`config.mk`:
```
export PLATFORM = ihp-sg13g2
export DESIGN_NAME = pipeline_stall_ctrl_flat
export DESIGN_NICKNAME = d
export VERILOG_FILES = /design/src/rtl/pipeline_stall_ctrl_pkg.sv /design/src/rtl/pipeline_stall_ctrl_if.sv /design/src/rtl/pipeline_stall_ctrl_sat_counter.sv /design/src/rtl/pipeline_stall_ctrl.sv /design/src/flat_wrapper.sv
export SDC_FILE = /design/constraint.sdc
export NUM_CORES = 1
export LEC_CHECK = 0
export BUFFER_PORTS_ARGS = -buffer_cell sg13g2_buf_2
export CORE_ASPECT_RATIO = 1.75
export CORE_MARGIN = 20
export CORE_UTILIZATION = 50
export CTS_CLUSTER_SIZE = 7
export DETAILED_ROUTE_END_ITERATION = 10
export GPL_TIMING_DRIVEN = 0
export HOLD_SLACK_MARGIN = 0.06
export PLACE_DENSITY = 0.84
export REMOVE_ABC_BUFFERS = 1
export SLEW_MARGIN = 20
export SYNTH_ARGS = -nofsm -noshare
export SYNTH_HDL_FRONTEND = slang
export SYNTH_SLANG_ARGS = --single-unit
```
`constraint.sdc`:
```
create_clock -name clk -period 4.35 [get_ports clk]
set_input_delay 0.87 -clock clk [delete_from_list [all_inputs] [get_ports clk]]
set_output_delay 0.87 -clock clk [all_outputs]
set_load 0.05 [all_outputs]
```
`src/rtl/pipeline_stall_ctrl_pkg.sv`:
```
// Shared types and default sizing for the pipeline stall/flush sequencer.
package pipe_ctrl_pkg;

  typedef enum logic [1:0] {
    RUN    = 2'd0,
    HAZ    = 2'd1,
    FREEZE = 2'd2,
    ERR    = 2'd3
  } state_e;

  localparam int unsigned STALL_MAX_DEF = 64;
  localparam int unsigned CNT_W_DEF     = 32;

endpackage

```
`src/rtl/pipeline_stall_ctrl_if.sv`:
```
// Stall requests into the sequencer and per-stage register controls out of it.
interface pipeline_stall_ctrl_if;

  logic stallJ;
  logic load_use;
  logic ICache_stall;
  logic DCache_stall;
  logic redirect;

  logic PC_en;
  logic IFID_en;
  logic IFID_flush;
  logic IDEX_en;
  logic IDEX_bubble;
  logic EXMEM_en;
  logic MEMWB_en;

  // Pipeline side: raises requests, consumes register controls.
  modport master (
    output stallJ, load_use, ICache_stall, DCache_stall, redirect,
    input  PC_en, IFID_en, IFID_flush, IDEX_en, IDEX_bubble, EXMEM_en, MEMWB_en
  );

  // Sequencer side.
  modport slave (
    input  stallJ, load_use, ICache_stall, DCache_stall, redirect,
    output PC_en, IFID_en, IFID_flush, IDEX_en, IDEX_bubble, EXMEM_en, MEMWB_en
  );

endinterface

```
`src/rtl/pipeline_stall_ctrl_sat_counter.sv`:
```
// Saturating up-counter with synchronous active-low clear.
module sat_counter #(
  parameter int unsigned W = 32
) (
  input  logic         clk,
  input  logic         rst_n,
  input  logic         inc,
  output logic [W-1:0] q
);

  logic [W-1:0] q_q, q_d;

  // Next count: advance on inc, stick at all-ones.
  always_comb begin
    q_d = q_q;
    if (inc && (q_q != '1)) q_d = q_q + 1'b1;
  end

  // Count register.
  always_ff @(posedge clk) begin
    if (!rst_n) q_q <= '0;
    else        q_q <= q_d;
  end

  assign q = q_q;

endmodule

```
`src/rtl/pipeline_stall_ctrl.sv`:
```
// Central stall/flush sequencer: merges hazard, cache-miss and redirect
// requests into PC / pipeline-register controls, with watchdog and counters.
module pipeline_stall_ctrl
  import pipe_ctrl_pkg::*;
#(
  parameter int unsigned STALL_MAX = STALL_MAX_DEF,
  parameter int unsigned CNT_W     = CNT_W_DEF
) (
  input  logic                 clk,
  input  logic                 rst_n,
  pipeline_stall_ctrl_if.slave ctrl,
  output logic                 hazard_timeout,
  output logic [CNT_W-1:0]     cnt_stall,
  output logic [CNT_W-1:0]     cnt_freeze,
  output logic [CNT_W-1:0]     cnt_flush
);

  localparam int unsigned HR_W = $clog2(STALL_MAX + 1);
  localparam logic [HR_W-1:0] HR_MAX = HR_W'(STALL_MAX);

  state_e          state_q, state_d;
  logic            redirect_pend_q, redirect_pend_d;
  logic [HR_W-1:0] haz_run_q, haz_run_d;

  logic freeze, hazard, flush, pend_eff;
  logic haz_stall, trip;

  // Pending redirect is ignored while reset is held so reset-cycle controls stay clean.
  assign pend_eff  = redirect_pend_q & rst_n;
  assign freeze    = ctrl.ICache_stall | ctrl.DCache_stall;
  assign hazard    = ctrl.stallJ | ctrl.load_use;
  assign flush     = ctrl.redirect | pend_eff;
  assign haz_stall = hazard & ~freeze;
  assign trip      = haz_stall & (haz_run_q >= HR_MAX - 1'b1);

  // State register.
  always_ff @(posedge clk) begin
    if (!rst_n) state_q <= RUN;
    else        state_q <= state_d;
  end

  // Next-state: ERR absorbs; otherwise the mode follows this cycle's requests.
  always_comb begin
    state_d = state_q;
    if (state_q == ERR || trip) state_d = ERR;
    else if (freeze)            state_d = FREEZE;
    else if (hazard)            state_d = HAZ;
    else                        state_d = RUN;
  end

  // Outputs: priority freeze > hazard > flush; state only affects the error flag.
  always_comb begin
    ctrl.PC_en       = 1'b1;
    ctrl.IFID_en     = 1'b1;
    ctrl.IFID_flush  = 1'b0;
    ctrl.IDEX_en     = 1'b1;
    ctrl.IDEX_bubble = 1'b0;
    ctrl.EXMEM_en    = 1'b1;
    ctrl.MEMWB_en    = 1'b1;
    hazard_timeout   = (state_q == ERR);
    if (freeze) begin
      ctrl.PC_en    = 1'b0;
      ctrl.IFID_en  = 1'b0;
      ctrl.IDEX_en  = 1'b0;
      ctrl.EXMEM_en = 1'b0;
      ctrl.MEMWB_en = 1'b0;
    end else if (hazard) begin
      ctrl.PC_en       = 1'b0;
      ctrl.IFID_en     = 1'b0;
      ctrl.IDEX_bubble = 1'b1;
    end else if (flush) begin
      ctrl.IFID_flush = 1'b1;
    end
  end

  // Redirect pending: captured during freeze, consumed by the first issued flush.
  always_comb begin
    redirect_pend_d = redirect_pend_q;
    if (freeze && ctrl.redirect)    redirect_pend_d = 1'b1;
    else if (!freeze && !hazard && flush) redirect_pend_d = 1'b0;
  end

  // Watchdog run length: clears without hazard, holds under freeze, saturates.
  always_comb begin
    haz_run_d = haz_run_q;
    if (!hazard)                            haz_run_d = '0;
    else if (!freeze && haz_run_q != HR_MAX) haz_run_d = haz_run_q + 1'b1;
  end

  // Redirect-pending and watchdog registers.
  always_ff @(posedge clk) begin
    if (!rst_n) begin
      redirect_pend_q <= 1'b0;
      haz_run_q       <= '0;
    end else begin
      redirect_pend_q <= redirect_pend_d;
      haz_run_q       <= haz_run_d;
    end
  end

  sat_counter #(.W(CNT_W)) u_cnt_stall (
    .clk   (clk),
    .rst_n (rst_n),
    .inc   (haz_stall),
    .q     (cnt_stall)
  );

  sat_counter #(.W(CNT_W)) u_cnt_freeze (
    .clk   (clk),
    .rst_n (rst_n),
    .inc   (freeze),
    .q     (cnt_freeze)
  );

  sat_counter #(.W(CNT_W)) u_cnt_flush (
    .clk   (clk),
    .rst_n (rst_n),
    .inc   (ctrl.IFID_flush),
    .q     (cnt_flush)
  );

endmodule

```
`src/flat_wrapper.sv`:
```
// flat-port wrapper written by rule: the top's interface ports become plain ports
module pipeline_stall_ctrl_flat import pipe_ctrl_pkg::*;
#(
  parameter int unsigned STALL_MAX = STALL_MAX_DEF,
  parameter int unsigned CNT_W     = CNT_W_DEF
)
  (clk, rst_n, hazard_timeout, cnt_stall, cnt_freeze, cnt_flush, ctrl_stallJ, ctrl_load_use, ctrl_ICache_stall, ctrl_DCache_stall, ctrl_redirect, ctrl_PC_en, ctrl_IFID_en, ctrl_IFID_flush, ctrl_IDEX_en, ctrl_IDEX_bubble, ctrl_EXMEM_en, ctrl_MEMWB_en);
  pipeline_stall_ctrl_if ctrl_i ();
  input  logic clk;
  input  logic rst_n;
  output logic hazard_timeout;
  output logic [CNT_W-1:0] cnt_stall;
  output logic [CNT_W-1:0] cnt_freeze;
  output logic [CNT_W-1:0] cnt_flush;
  input wire logic [$bits(ctrl_i.stallJ)-1:0] ctrl_stallJ;
  input wire logic [$bits(ctrl_i.load_use)-1:0] ctrl_load_use;
  input wire logic [$bits(ctrl_i.ICache_stall)-1:0] ctrl_ICache_stall;
  input wire logic [$bits(ctrl_i.DCache_stall)-1:0] ctrl_DCache_stall;
  input wire logic [$bits(ctrl_i.redirect)-1:0] ctrl_redirect;
  output wire logic [$bits(ctrl_i.PC_en)-1:0] ctrl_PC_en;
  output wire logic [$bits(ctrl_i.IFID_en)-1:0] ctrl_IFID_en;
  output wire logic [$bits(ctrl_i.IFID_flush)-1:0] ctrl_IFID_flush;
  output wire logic [$bits(ctrl_i.IDEX_en)-1:0] ctrl_IDEX_en;
  output wire logic [$bits(ctrl_i.IDEX_bubble)-1:0] ctrl_IDEX_bubble;
  output wire logic [$bits(ctrl_i.EXMEM_en)-1:0] ctrl_EXMEM_en;
  output wire logic [$bits(ctrl_i.MEMWB_en)-1:0] ctrl_MEMWB_en;
  assign ctrl_i.stallJ = ctrl_stallJ;
  assign ctrl_i.load_use = ctrl_load_use;
  assign ctrl_i.ICache_stall = ctrl_ICache_stall;
  assign ctrl_i.DCache_stall = ctrl_DCache_stall;
  assign ctrl_i.redirect = ctrl_redirect;
  assign ctrl_PC_en = ctrl_i.PC_en;
  assign ctrl_IFID_en = ctrl_i.IFID_en;
  assign ctrl_IFID_flush = ctrl_i.IFID_flush;
  assign ctrl_IDEX_en = ctrl_i.IDEX_en;
  assign ctrl_IDEX_bubble = ctrl_i.IDEX_bubble;
  assign ctrl_EXMEM_en = ctrl_i.EXMEM_en;
  assign ctrl_MEMWB_en = ctrl_i.MEMWB_en;
  pipeline_stall_ctrl #(.STALL_MAX(STALL_MAX), .CNT_W(CNT_W)) u_core (.clk(clk), .rst_n(rst_n), .ctrl(ctrl_i), .hazard_timeout(hazard_timeout), .cnt_stall(cnt_stall), .cnt_freeze(cnt_freeze), .cnt_flush(cnt_flush));
endmodule
```
==> results.sh, run 1 <==
export IMPL_post_cts_setup_buffers=0
export IMPL_clock_sinks=106
export IMPL_core_mm2=0.0216
export IMPL_final_util=0.618
export IMPL_syn_inst=681
export IMPL_route_detailed_drc=0
export IMPL_wl_per_cell_um=23.5
export IMPL_clk_path_buf_depth=2
export IMPL_drtAntennaViolNets=0
export IMPL_worst_setup_path_type="primary input to output pin"
export IMPL_syn_to_final_growth_pct=20.9
export IMPL_fmax_mhz=357
export IMPL_timing_critical_path_to="ctrl_IDEX_bubble"
export IMPL_first_iter_violations=286
export IMPL_cts_max_level=4
export IMPL_die_area_mm2=0.0360
export IMPL_timing_hold_ws_ps=305
export IMPL_wl_metal3_um=8740
export IMPL_setup_viol_count_final=0
export IMPL_dpl_instance_area_mm2=0.0125
export IMPL_ys_types=37
export IMPL_startpoint="ctrl_ICache_stall"
export IMPL_fillers=1139
export IMPL_cp_arrival_ps=1930
export IMPL_viasPerCell=5.88
export IMPL_grt_total_usage=0.0813
export IMPL_tightest_slew_ps=412
export IMPL_status="finished, violations left"
export IMPL_grt_pass1_wl_um=33600
export IMPL_die_x_um=152
export IMPL_cp_required_ps=3480
export IMPL_grt_pass1_vias=5130
export IMPL_clockRootBuffer="buf_8"
export IMPL_cts_tree="built"
export IMPL_dp_hpwl_um=16500
export IMPL_clk_latency_ps=300
export IMPL_postLayoutCellArea_mm2=0.0133
export IMPL_cts_repair_resized=0
export IMPL_syn_area_mm2=0.0110
export IMPL_power_density_mw_per_mm2=168
export IMPL_wl_metal4_um=609
export IMPL_rsz0062_at_grt="no"
export IMPL_reg2reg_setup_slack_ps=2500
export IMPL_grt_max_degree=17
export IMPL_hold_viol=0
export IMPL_period_minus_slack_ps=2800
export IMPL_grt_overflow=0
export IMPL_synth_seq_cells=106
export IMPL_ir_drop_uv=1880
export IMPL_taps=0
export IMPL_cp_max_fo=8
export IMPL_reg2reg_from="u_core.u_cnt_stall.q[25]$_SDFFE_PN0P_"
export IMPL_num_vias=5309
export IMPL_start_util=0.511
export IMPL_layout_commonest_cell="buf_2"
export IMPL_drv_slew=0
export IMPL_drive_gt1_frac=0.164
export IMPL_setup_tns_ps=0
export IMPL_stdcell_count=903
export IMPL_dr_pass1_iters=4
export IMPL_yosysSeqAreaShare=0.471
export IMPL_rows=51
export IMPL_multi_input_area_mm2=0.00514
export IMPL_start_kind="primary input"
export IMPL_io_buffers=110
export IMPL_final_cell_mix="110 x buf_2, 106 x dfrbpq_1, 106 x tiehi, 74 x nor2_1, 51 x a21oi_1"
export IMPL_cap_violations=0
export IMPL_dp_cells=880
export IMPL_p_leak_nw=579
export IMPL_end_kind="output pin"
export IMPL_worstReg2RegEnd="u_core.u_cnt_stall.q[16]$_SDFFE_PN0P_"
export IMPL_grt_antenna_before_repair=0
export IMPL_violations="fanout limit"
export IMPL_diodes=0
export IMPL_die_h_um=236
export IMPL_nNetsFinal=906
export IMPL_fin_skew_ps=5.10
export IMPL_reg2reg_depth=8
export IMPL_clk_pin_slew_ps=30
export IMPL_wl_metal2_um=11900
export IMPL_wirelength_um=21200
export IMPL_cts_hold_buffers_added=0
export IMPL_place_gp_congestion=0.552
export IMPL_hold_path_class="flop to flop"
export IMPL_slew_headroom=0.836
export IMPL_yosysWarnings=1
export IMPL_floorplan_io_pins=111
export IMPL_drv_fanout=1
export IMPL_seqCellArea_mm2=0.00519
export IMPL_avgSynthCellArea_um2=16.2
export IMPL_cts_made_buffers=17
export IMPL_fin_crit_sh=0.645
## cell families (layout without fill, tap and decap cells)
logic type | after synthesis | after routing | synth area share
AOI/OAI and AO/OA | 108 | 108 | 0.0917
xor gates and xnor gates | 17 | 17 | 0.0224
buffers and inverters | 81 | 198 | 0.0613
DFF | 106 | 106 | 0.471
muxes | 30 | 30 | 0.0494
other | 1 | 106 | 0.000659
and+or+nand+nor | 338 | 338 | 0.303
## through the flow
stage | power, mW | worst slack [ps]
after CTS | 2.25 | 1550
after detailed placement | 1.40 | 1560
final | 2.23 | 1550
after global routing | 2.29 | 1440
after global placement | 1.40 | 1130
after floorplan | 1.38 | 1640
## worst min path at each step
stage / startpoint / endpoint / slack, ps / cells after the start
floorplan: u_core.state_q[0]$_SDFF_PN0_ / u_core.state_q[0]$_SDFF_PN0_ / 280 / 2
global placement: u_core.u_cnt_stall.q[23]$_SDFFE_PN0P_ / u_core.u_cnt_stall.q[23]$_SDFFE_PN0P_ / 290 / 2
detailed placement: u_core.u_cnt_stall.q[23]$_SDFFE_PN0P_ / u_core.u_cnt_stall.q[23]$_SDFFE_PN0P_ / 300 / 2
CTS: u_core.u_cnt_stall.q[23]$_SDFFE_PN0P_ / u_core.u_cnt_stall.q[23]$_SDFFE_PN0P_ / 300 / 2
global route: u_core.u_cnt_stall.q[23]$_SDFFE_PN0P_ / u_core.u_cnt_stall.q[23]$_SDFFE_PN0P_ / 320 / 2
finish: u_core.state_q[0]$_SDFF_PN0_ / u_core.state_q[0]$_SDFF_PN0_ / 310 / 2
## Yosys cell counts
| library cell | instances | share of area |
|---|---|---|
| nor2_1 | 74 | 0.049 |
| nand3b_1 | 3 | 0.0035 |
| nor4_2 | 3 | 0.0059 |
| and2_1 | 45 | 0.037 |
| or3_1 | 18 | 0.021 |
| nor3_1 | 30 | 0.025 |
| inv_2 | 3 | 0.0020 |
| nand3_1 | 31 | 0.026 |
| nor2b_1 | 1 | 0.00082 |
| dfrbpq_1 | 106 | 0.47 |
| nand2_1 | 30 | 0.020 |
| nor2b_2 | 1 | 0.0012 |
| and4_2 | 1 | 0.0015 |
| nor4_1 | 17 | 0.017 |
| a22oi_1 | 1 | 0.00098 |
| and4_1 | 23 | 0.030 |
| dlygate4sd2_1 | 1 | 0.0013 |
| or2_1 | 2 | 0.0016 |
| a21o_1 | 5 | 0.0058 |
| o21ai_1 | 49 | 0.040 |
| nor3_2 | 2 | 0.0030 |
| inv_1 | 23 | 0.011 |
| buf_4 | 2 | 0.0026 |
| a21oi_1 | 51 | 0.042 |
| or3_2 | 11 | 0.014 |
| buf_1 | 33 | 0.022 |
| or4_1 | 2 | 0.0026 |
| nand2b_1 | 3 | 0.0025 |
| and3_1 | 12 | 0.014 |
| xnor2_1 | 11 | 0.014 |
| buf_2 | 14 | 0.012 |
| buf_8 | 5 | 0.011 |
| nand4_1 | 29 | 0.029 |
| xor2_1 | 6 | 0.0079 |
| mux2_1 | 30 | 0.049 |
| a221oi_1 | 2 | 0.0026 |
| tiehi | 1 | 0.00066 |
## power by group
part	total, mW	internal, mW	switching, mW
logic	0.0604	0.0137	0.0467
clock network	0.843	0.554	0.288
registers	1.33	1.33	0.00399
total	2.23	1.89	0.338
## per-layer routing
layer / vias to the layer above / track usage / part of all wire
Metal1: 2820 / - / -
Metal2: 2394 / 0.227 / 0.56
Metal3: 95 / 0.114 / 0.41
Metal4: 0 / 0 / 0.029
Metal5: - / 0 / 0
## critical path, stage by stage
cell and delay, ps:
buf_2 60, or2_1 140, inv_2 40, buf_1 110
nand2b_1 230, inv_2 90, buf_1 190, buf_2 200
## registers in the layout (all words and copies together) (netlist names)
| register | count |
|---|---|
| u_core.state_q | 2 |
| u_core.u_cnt_stall.q | 32 |
| u_core.u_cnt_flush.q | 32 |
| u_core.u_cnt_freeze.q | 32 |
| u_core.redirect_pend_q | 1 |
| u_core.haz_run_q | 7 |
## layout make-up
type	instances	share of cell area
flip-flops and latches	106	0.390
inverters	26	0.0110
clock buffers	17	0.0563
tie cells	106	0.0578
multi-input cells	493	0.386
clock inverters	6	0.00245
repair buffers	149	0.0962
Power figures use the tool's default switching activity.
==> inputs of run 2 (changes only) <==
--- a/config.mk
+++ b/config.mk
@@ -5,6 +5,7 @@
 export SDC_FILE = /design/constraint.sdc
 export NUM_CORES = 1
 export LEC_CHECK = 0
+export ABC_AREA = 1
 export BUFFER_PORTS_ARGS = -buffer_cell sg13g2_buf_2
 export CORE_ASPECT_RATIO = 1.75
 export CORE_MARGIN = 20
@@ -13,7 +14,7 @@
 export DETAILED_ROUTE_END_ITERATION = 10
 export GPL_TIMING_DRIVEN = 0
 export HOLD_SLACK_MARGIN = 0.06
-export PLACE_DENSITY = 0.84
+export PLACE_DENSITY = 0.85
 export REMOVE_ABC_BUFFERS = 1
 export SLEW_MARGIN = 20
 export SYNTH_ARGS = -nofsm -noshare
==> constraint.sdc (replaced) <==
create_clock -name clk -period 2.9 [get_ports clk]
set_input_delay 0.58 -clock clk [delete_from_list [all_inputs] [get_ports clk]]
set_output_delay 0.58 -clock clk [all_outputs]
set_load 0.05 [all_outputs]
==> results.sh, run 2 <==
export IMPL_first_iter_violations=326
export IMPL_final_util=0.649
export IMPL_cp_arrival_ps=2940
export IMPL_yosysWarnings=1
export IMPL_ir_drop_uv=6340
export IMPL_floorplan_io_pins=111
export IMPL_avgSynthCellArea_um2=14.7
export IMPL_yosysTopAreaCell="dfrbpq_1"
export IMPL_postLayoutCellArea_mm2=0.0129
export IMPL_syn_inst=687
export IMPL_diodes=0
export IMPL_critical_path_max_stage_delay_ps=200
export IMPL_setup_viol_count_final=0
export IMPL_power_density_mw_per_mm2=263
export IMPL_hold_path_class="flop to flop"
export IMPL_dpl_instance_area_mm2=0.0118
export IMPL_viasPerCell=5.34
export IMPL_grt_overflow=0
export IMPL_tightest_slew_ps=383
export IMPL_fmax_mhz=359
export IMPL_stdcell_count=966
export IMPL_die_h_um=228
export IMPL_cts_made_buffers=17
export IMPL_drtAntennaViolNets=0
export IMPL_setup_tns_ps=0
export IMPL_cp_required_ps=3060
export IMPL_rows=49
export IMPL_drv_slew=0
export IMPL_fin_crit_sh=0.960
export IMPL_fin_skew_ps=5.56
export IMPL_period_minus_slack_ps=2780
export IMPL_synth_common_cells="110 x nand2_1, 106 x dfrbpq_1, 89 x nor2_1"
export IMPL_dr_pass1_iters=6
export IMPL_cp_common_cell="buf_1"
export IMPL_hold_viol=0
export IMPL_cts_tree="built"
export IMPL_synth_seq_cells=106
export IMPL_grt_max_degree=17
export IMPL_violations="fanout limit"
export IMPL_start_kind="flop"
export IMPL_drv_fanout=1
export IMPL_start_util=0.510
export IMPL_cp_max_fo=4
export IMPL_grt_pass1_vias=4875
export IMPL_num_vias=5154
export IMPL_synth_top_area_frac=0.513
export IMPL_synthFlopType="dfrbpq_1"
export IMPL_slew_headroom=0.847
export IMPL_timing_hold_ws_ps=297
export IMPL_synth_most_common_cell="nand2_1"
export IMPL_clk_latency_ps=290
export IMPL_core_mm2=0.0198
export IMPL_clk_pin_slew_ps=30
export IMPL_cp_slowest_cell="dfrbpq_2"
export IMPL_synthTopCellsByArea="dfrbpq_1 51%, nand2_1 7.9%, nor2_1 6.4%, a21oi_1 5.8%, nor3_1 4.9%"
export IMPL_cts_hold_buffers_added=0
export IMPL_grt_antenna_before_repair=0
export IMPL_cap_violations=0
export IMPL_end_kind="flop"
export IMPL_layout_commonest_cell="buf_2"
export IMPL_die_x_um=148
export IMPL_worst_setup_path_type="flop to flop"
export IMPL_ys_types=36
export IMPL_die_area_mm2=0.0337
export IMPL_route_detailed_drc=0
export IMPL_yosysSeqAreaShare=0.513
export IMPL_finalPower_mw=3.38
export IMPL_grt_pass1_wl_um=32500
export IMPL_clockRootBuffer="buf_8"
export IMPL_wl_per_cell_um=21.6
export IMPL_grt_total_usage=0.0855
export IMPL_dp_cells=912
export IMPL_taps=0
export IMPL_dp_hpwl_um=16200
export IMPL_syn_area_mm2=0.0101
export IMPL_io_buffers=110
export IMPL_wirelength_um=20900
export IMPL_clk_path_buf_depth=2
export IMPL_setup_slack_ps=117
export IMPL_final_cell_mix="111 x buf_2, 110 x nand2_1, 106 x tiehi, 104 x dfrbpq_1, 91 x inv_1"
export IMPL_p_leak_nw=488
export IMPL_dpl_worst_slack_ps=-247
export IMPL_drive_gt1_frac=0.173
export IMPL_clock_sinks=106
export IMPL_nNetsFinal=969
export IMPL_syn_to_final_growth_pct=27.2
export IMPL_place_gp_congestion=0.541
export IMPL_status="finished, violations left"
export IMPL_cts_max_level=4
## run 2: cell types whose count changed in the layout (fill, tap and decap cells not counted), sizes merged, moves of 28 or more
| cell | before | now |
|---|---|---|
| and2 | 45 | 3 |
| mux2 | 30 | 0 |
| or3 | 29 | 0 |
| o21ai | 49 | 11 |
| buf | 166 | 194 |
| nor3 | 32 | 66 |
| inv | 32 | 95 |
| nand2 | 30 | 119 |
## run 2: worst max-delay path, delay by kind of cell (launching register included)
family	cells	cell delay (ps)
buffers and inverters	20	1340
AOI/OAI and AO/OA	1	80
and+or+nand+nor	10	1010
DFF	1	200
## run 2: logic make-up (layout without fill, tap and decap cells)
family,Yosys count,after routing,share of synthesized area
compound gates,82,82,0.0759
xor+xnor,8,8,0.0115
buf+inv,115,289,0.0803
flops,106,106,0.513
other cells,1,106,0.000717
simple gates,375,375,0.318
## run 2: final cells by class
cell class | instances | area [um2]
Fill cell | 1060 | 6950
Sequential cell | 106 | 5200
Multi-Input combinational cell | 465 | 4120
Timing Repair Buffer | 177 | 1500
Tie cell | 106 | 769
Clock buffer | 17 | 749
Inverter | 89 | 503
Clock inverter | 6 | 32.7
## run 2: layer usage
metal   track usage  wire, um  up-vias
Metal5            0         0        -
Metal4      0.00165       751        0
Metal3        0.111      8000      128
Metal2        0.246     12100     2261
Metal1            -         -     2765
## run 2: power breakdown
part | switching, mW | internal (mW) | total [mW]
logic | 0.0891 | 0.0302 | 0.119
registers | 0.00708 | 1.99 | 2.00
clock network | 0.431 | 0.831 | 1.26
## run 2: worst paths after layout
check                                            start                                     to  slack (ps)  cells after the start
setup reg to reg  u_core.u_cnt_flush.q[0]$_SDFFE_PN0P_  u_core.u_cnt_flush.q[16]$_SDFFE_PN0P_         120                     31
setup / recovery  u_core.u_cnt_flush.q[0]$_SDFFE_PN0P_  u_core.u_cnt_flush.q[16]$_SDFFE_PN0P_         120                     31
hold / removal    u_core.u_cnt_flush.q[2]$_SDFFE_PN0P_   u_core.u_cnt_flush.q[2]$_SDFFE_PN0P_         300                      2
hold reg to reg   u_core.u_cnt_flush.q[2]$_SDFFE_PN0P_   u_core.u_cnt_flush.q[2]$_SDFFE_PN0P_         300                      2
## run 2: timing repair
item                                    in CTS  in global routing
hold endpoints to repair                     0                  0
setup buffers                               26                 11
resized for setup                            6                  3
endpoints found under the setup margin      12                 23
pin swaps                                    2                  7
==> inputs of run 3 (changes only) <==
--- a/config.mk
+++ b/config.mk
@@ -14,9 +14,10 @@
 export DETAILED_ROUTE_END_ITERATION = 10
 export GPL_TIMING_DRIVEN = 0
 export HOLD_SLACK_MARGIN = 0.06
-export PLACE_DENSITY = 0.85
+export PLACE_DENSITY = 0.83
 export REMOVE_ABC_BUFFERS = 1
 export SLEW_MARGIN = 20
 export SYNTH_ARGS = -nofsm -noshare
 export SYNTH_HDL_FRONTEND = slang
+export SYNTH_HIERARCHICAL = 1
 export SYNTH_SLANG_ARGS = --single-unit
==> results.sh, run 3 <==
export IMPL_status="finished, violations left"
export IMPL_violations="fanout limit"
export IMPL_yosysSeqAreaShare=0.437
export IMPL_syn_to_final_growth_pct=23.9
export IMPL_floorplan_io_pins=111
export IMPL_fin_skew_ps=8.52
export IMPL_ys_types=24
export IMPL_cp_arrival_ps=2900
export IMPL_fmax_mhz=366
export IMPL_avgSynthCellArea_um2=13.3
export IMPL_grt_pass1_vias=5971
export IMPL_grt_pass1_wl_um=39100
export IMPL_clk_pin_slew_ps=30
export IMPL_synthTopCellsByArea="dfrbpq_1 44%, nand2_1 11%, nor2_1 10%, nand3_1 7.1%, xnor2_1 6.0%"
export IMPL_die_h_um=244
export IMPL_synth_top_area_frac=0.437
export IMPL_finalPower_mw=3.65
export IMPL_power_density_mw_per_mm2=248
export IMPL_cp_max_fo=5
export IMPL_grt_total_usage=0.0891
export IMPL_p_leak_nw=601
export IMPL_drive_gt1_frac=0.155
export IMPL_syn_inst=891
export IMPL_place_gp_congestion=0.539
export IMPL_die_area_mm2=0.0382
export IMPL_dpl_worst_slack_ps=-793
export IMPL_hold_path_class="flop to flop"
export IMPL_wirelength_um=24900
export IMPL_period_minus_slack_ps=2730
export IMPL_dr_pass1_iters=5
export IMPL_start_util=0.511
export IMPL_diodes=0
export IMPL_cap_violations=0
export IMPL_start_kind="flop"
export IMPL_end_kind="flop"
export IMPL_nNetsFinal=1186
export IMPL_drv_fanout=1
export IMPL_clk_latency_ps=300
export IMPL_multi_input_area_mm2=0.00561
export IMPL_ir_drop_uv=5910
export IMPL_die_x_um=157
export IMPL_tightest_slew_ps=332
export IMPL_synth_most_common_cell="nand2_1"
export IMPL_first_iter_violations=380
export IMPL_setup_viol_count_final=0
export IMPL_synth_seq_cells=106
export IMPL_viasPerCell=5.36
export IMPL_synth_common_cells="173 x nand2_1, 163 x nor2_1, 106 x dfrbpq_1, 106 x inv_1, 93 x nand3_1"
export IMPL_fin_crit_sh=0.941
export IMPL_clk_path_buf_depth=2
export IMPL_drtAntennaViolNets=0
export IMPL_grt_overflow=0
export IMPL_final_cell_mix="171 x nand2_1, 161 x nor2_1, 124 x buf_2, 111 x inv_1, 106 x tiehi"
export IMPL_hold_viol=0
export IMPL_core_mm2=0.0233
export IMPL_drv_slew=0
export IMPL_yosysTopAreaCell="dfrbpq_1"
export IMPL_layout_commonest_cell="nand2_1"
export IMPL_cp_required_ps=3070
export IMPL_grt_max_degree=17
export IMPL_clockRootBuffer="buf_8"
export IMPL_cts_made_buffers=17
export IMPL_cts_max_level=4
export IMPL_io_buffers=110
export IMPL_grt_antenna_before_repair=0
export IMPL_fillers=1267
export IMPL_stdcell_count=1183
export IMPL_slew_headroom=0.868
export IMPL_setup_slack_ps=171
export IMPL_dp_hpwl_um=18300
export IMPL_rows=53
export IMPL_cts_tree="built"
export IMPL_yosysWarnings=7
export IMPL_wl_per_cell_um=21.0
export IMPL_route_detailed_drc=0
export IMPL_dp_cells=1125
export IMPL_seqCellArea_mm2=0.00520
export IMPL_taps=0
export IMPL_synthFlopType="dfrbpq_1"
export IMPL_num_vias=6340
export IMPL_worst_setup_path_type="flop to flop"
export IMPL_syn_area_mm2=0.0119
export IMPL_clock_sinks=106
[run 3: changes by cell type in the layout (fill, tap and decap cells not counted), moves of 7 or more]
cell	delta
inv_1	+20
xnor2_1	+44
nor2b_1	-13
nand3_1	+57
nand2b_1	+7
buf_2	+13
a21oi_1	-26
buf_1	+13
nor3_1	-39
o21ai_1	+8
nor2_1	+73
nand2_1	+61
[run 3: cells by family after synthesis]
family                    synth area share
other                              0.00244
and+or+nand+nor                      0.363
buffers and inverters               0.0902
AOI/OAI and AO/OA                   0.0435
DFF                                  0.437
xor gates and xnor gates            0.0635
[run 3: cell type report]
cell class | count | area share
multi-input combinational | 633 | 0.381
sequential | 106 | 0.353
timing repair buffer | 206 | 0.119
tie | 106 | 0.0523
clock buffer | 17 | 0.0509
inverter | 109 | 0.0415
clock inverter | 6 | 0.00222
[run 3: what timing repair did]
item                       in CTS  in global routing
gates resized for setup        11                 17
hold buffers                    0                  0
setup endpoints to repair      75                 62
setup buffers                  29                 11
cloned                          0                  0
pin swaps                      13                 16
[run 3: worst max-delay path, stage by stage (launching register included)]
cell,delay [ps]
dfrbpq_2,210
nand2_2,90
nor3_2,110
nand4_1,150
nor3_2,160
nand4_1,110
buf_2,110
nor3_2,100
nand4_1,140
buf_1,100
buf_1,60
buf_1,60
buf_1,60
buf_1,60
buf_1,60
buf_1,70
buf_1,70
buf_1,70
buf_1,70
buf_1,60
buf_1,70
buf_4,80
nor2_2,90
nand2_2,70
xnor2_1,100
nand3_1,70
nand2_2,80
nor2_2,80
[run 3: worst paths after layout]
check	start	slack, ps	endpoint	depth (start not counted)
setup / recovery	u_core/u_cnt_flush/q[0]$_SDFFE_PN0P_	170	u_core/u_cnt_flush/q[25]$_SDFFE_PN0P_	27
hold / removal	u_core/haz_run_q[3]$_SDFFE_PN0P_	300	u_core/haz_run_q[3]$_SDFFE_PN0P_	2
setup reg to reg	u_core/u_cnt_flush/q[0]$_SDFFE_PN0P_	170	u_core/u_cnt_flush/q[25]$_SDFFE_PN0P_	27
hold reg to reg	u_core/haz_run_q[3]$_SDFFE_PN0P_	300	u_core/haz_run_q[3]$_SDFFE_PN0P_	2
[run 3: routing by layer]
layer | up-vias | wire, um | track usage
Metal1 | 3359 | - | -
Metal2 | 2760 | 13600 | 0.247
Metal3 | 217 | 9980 | 0.123
Metal4 | 4 | 1260 | 0
Metal5 | - | 23 | 0
[run 3: through the flow]
| stage | util | hold slack, ps | cell area (um2) | TNS, ps |
|---|---|---|---|---|
| after floorplan | - | 274 | 12200 | -38940 |
| after global placement | 0.566 | 289 | 13200 | -107780 |
| after detailed placement | 0.585 | 293 | 13600 | -32290 |
| after CTS | 0.628 | 302 | 14600 | 0 |
| after global routing | 0.633 | 326 | 14700 | -423 |
| final | 0.633 | 301 | 14700 | 0 |
[run 3: power breakdown]
part / switching [mW] / internal [mW]
Sequential: 0.0309 / 2.04
Clock: 0.435 / 0.832
Combinational: 0.218 / 0.0903
Total: 0.684 / 2.96
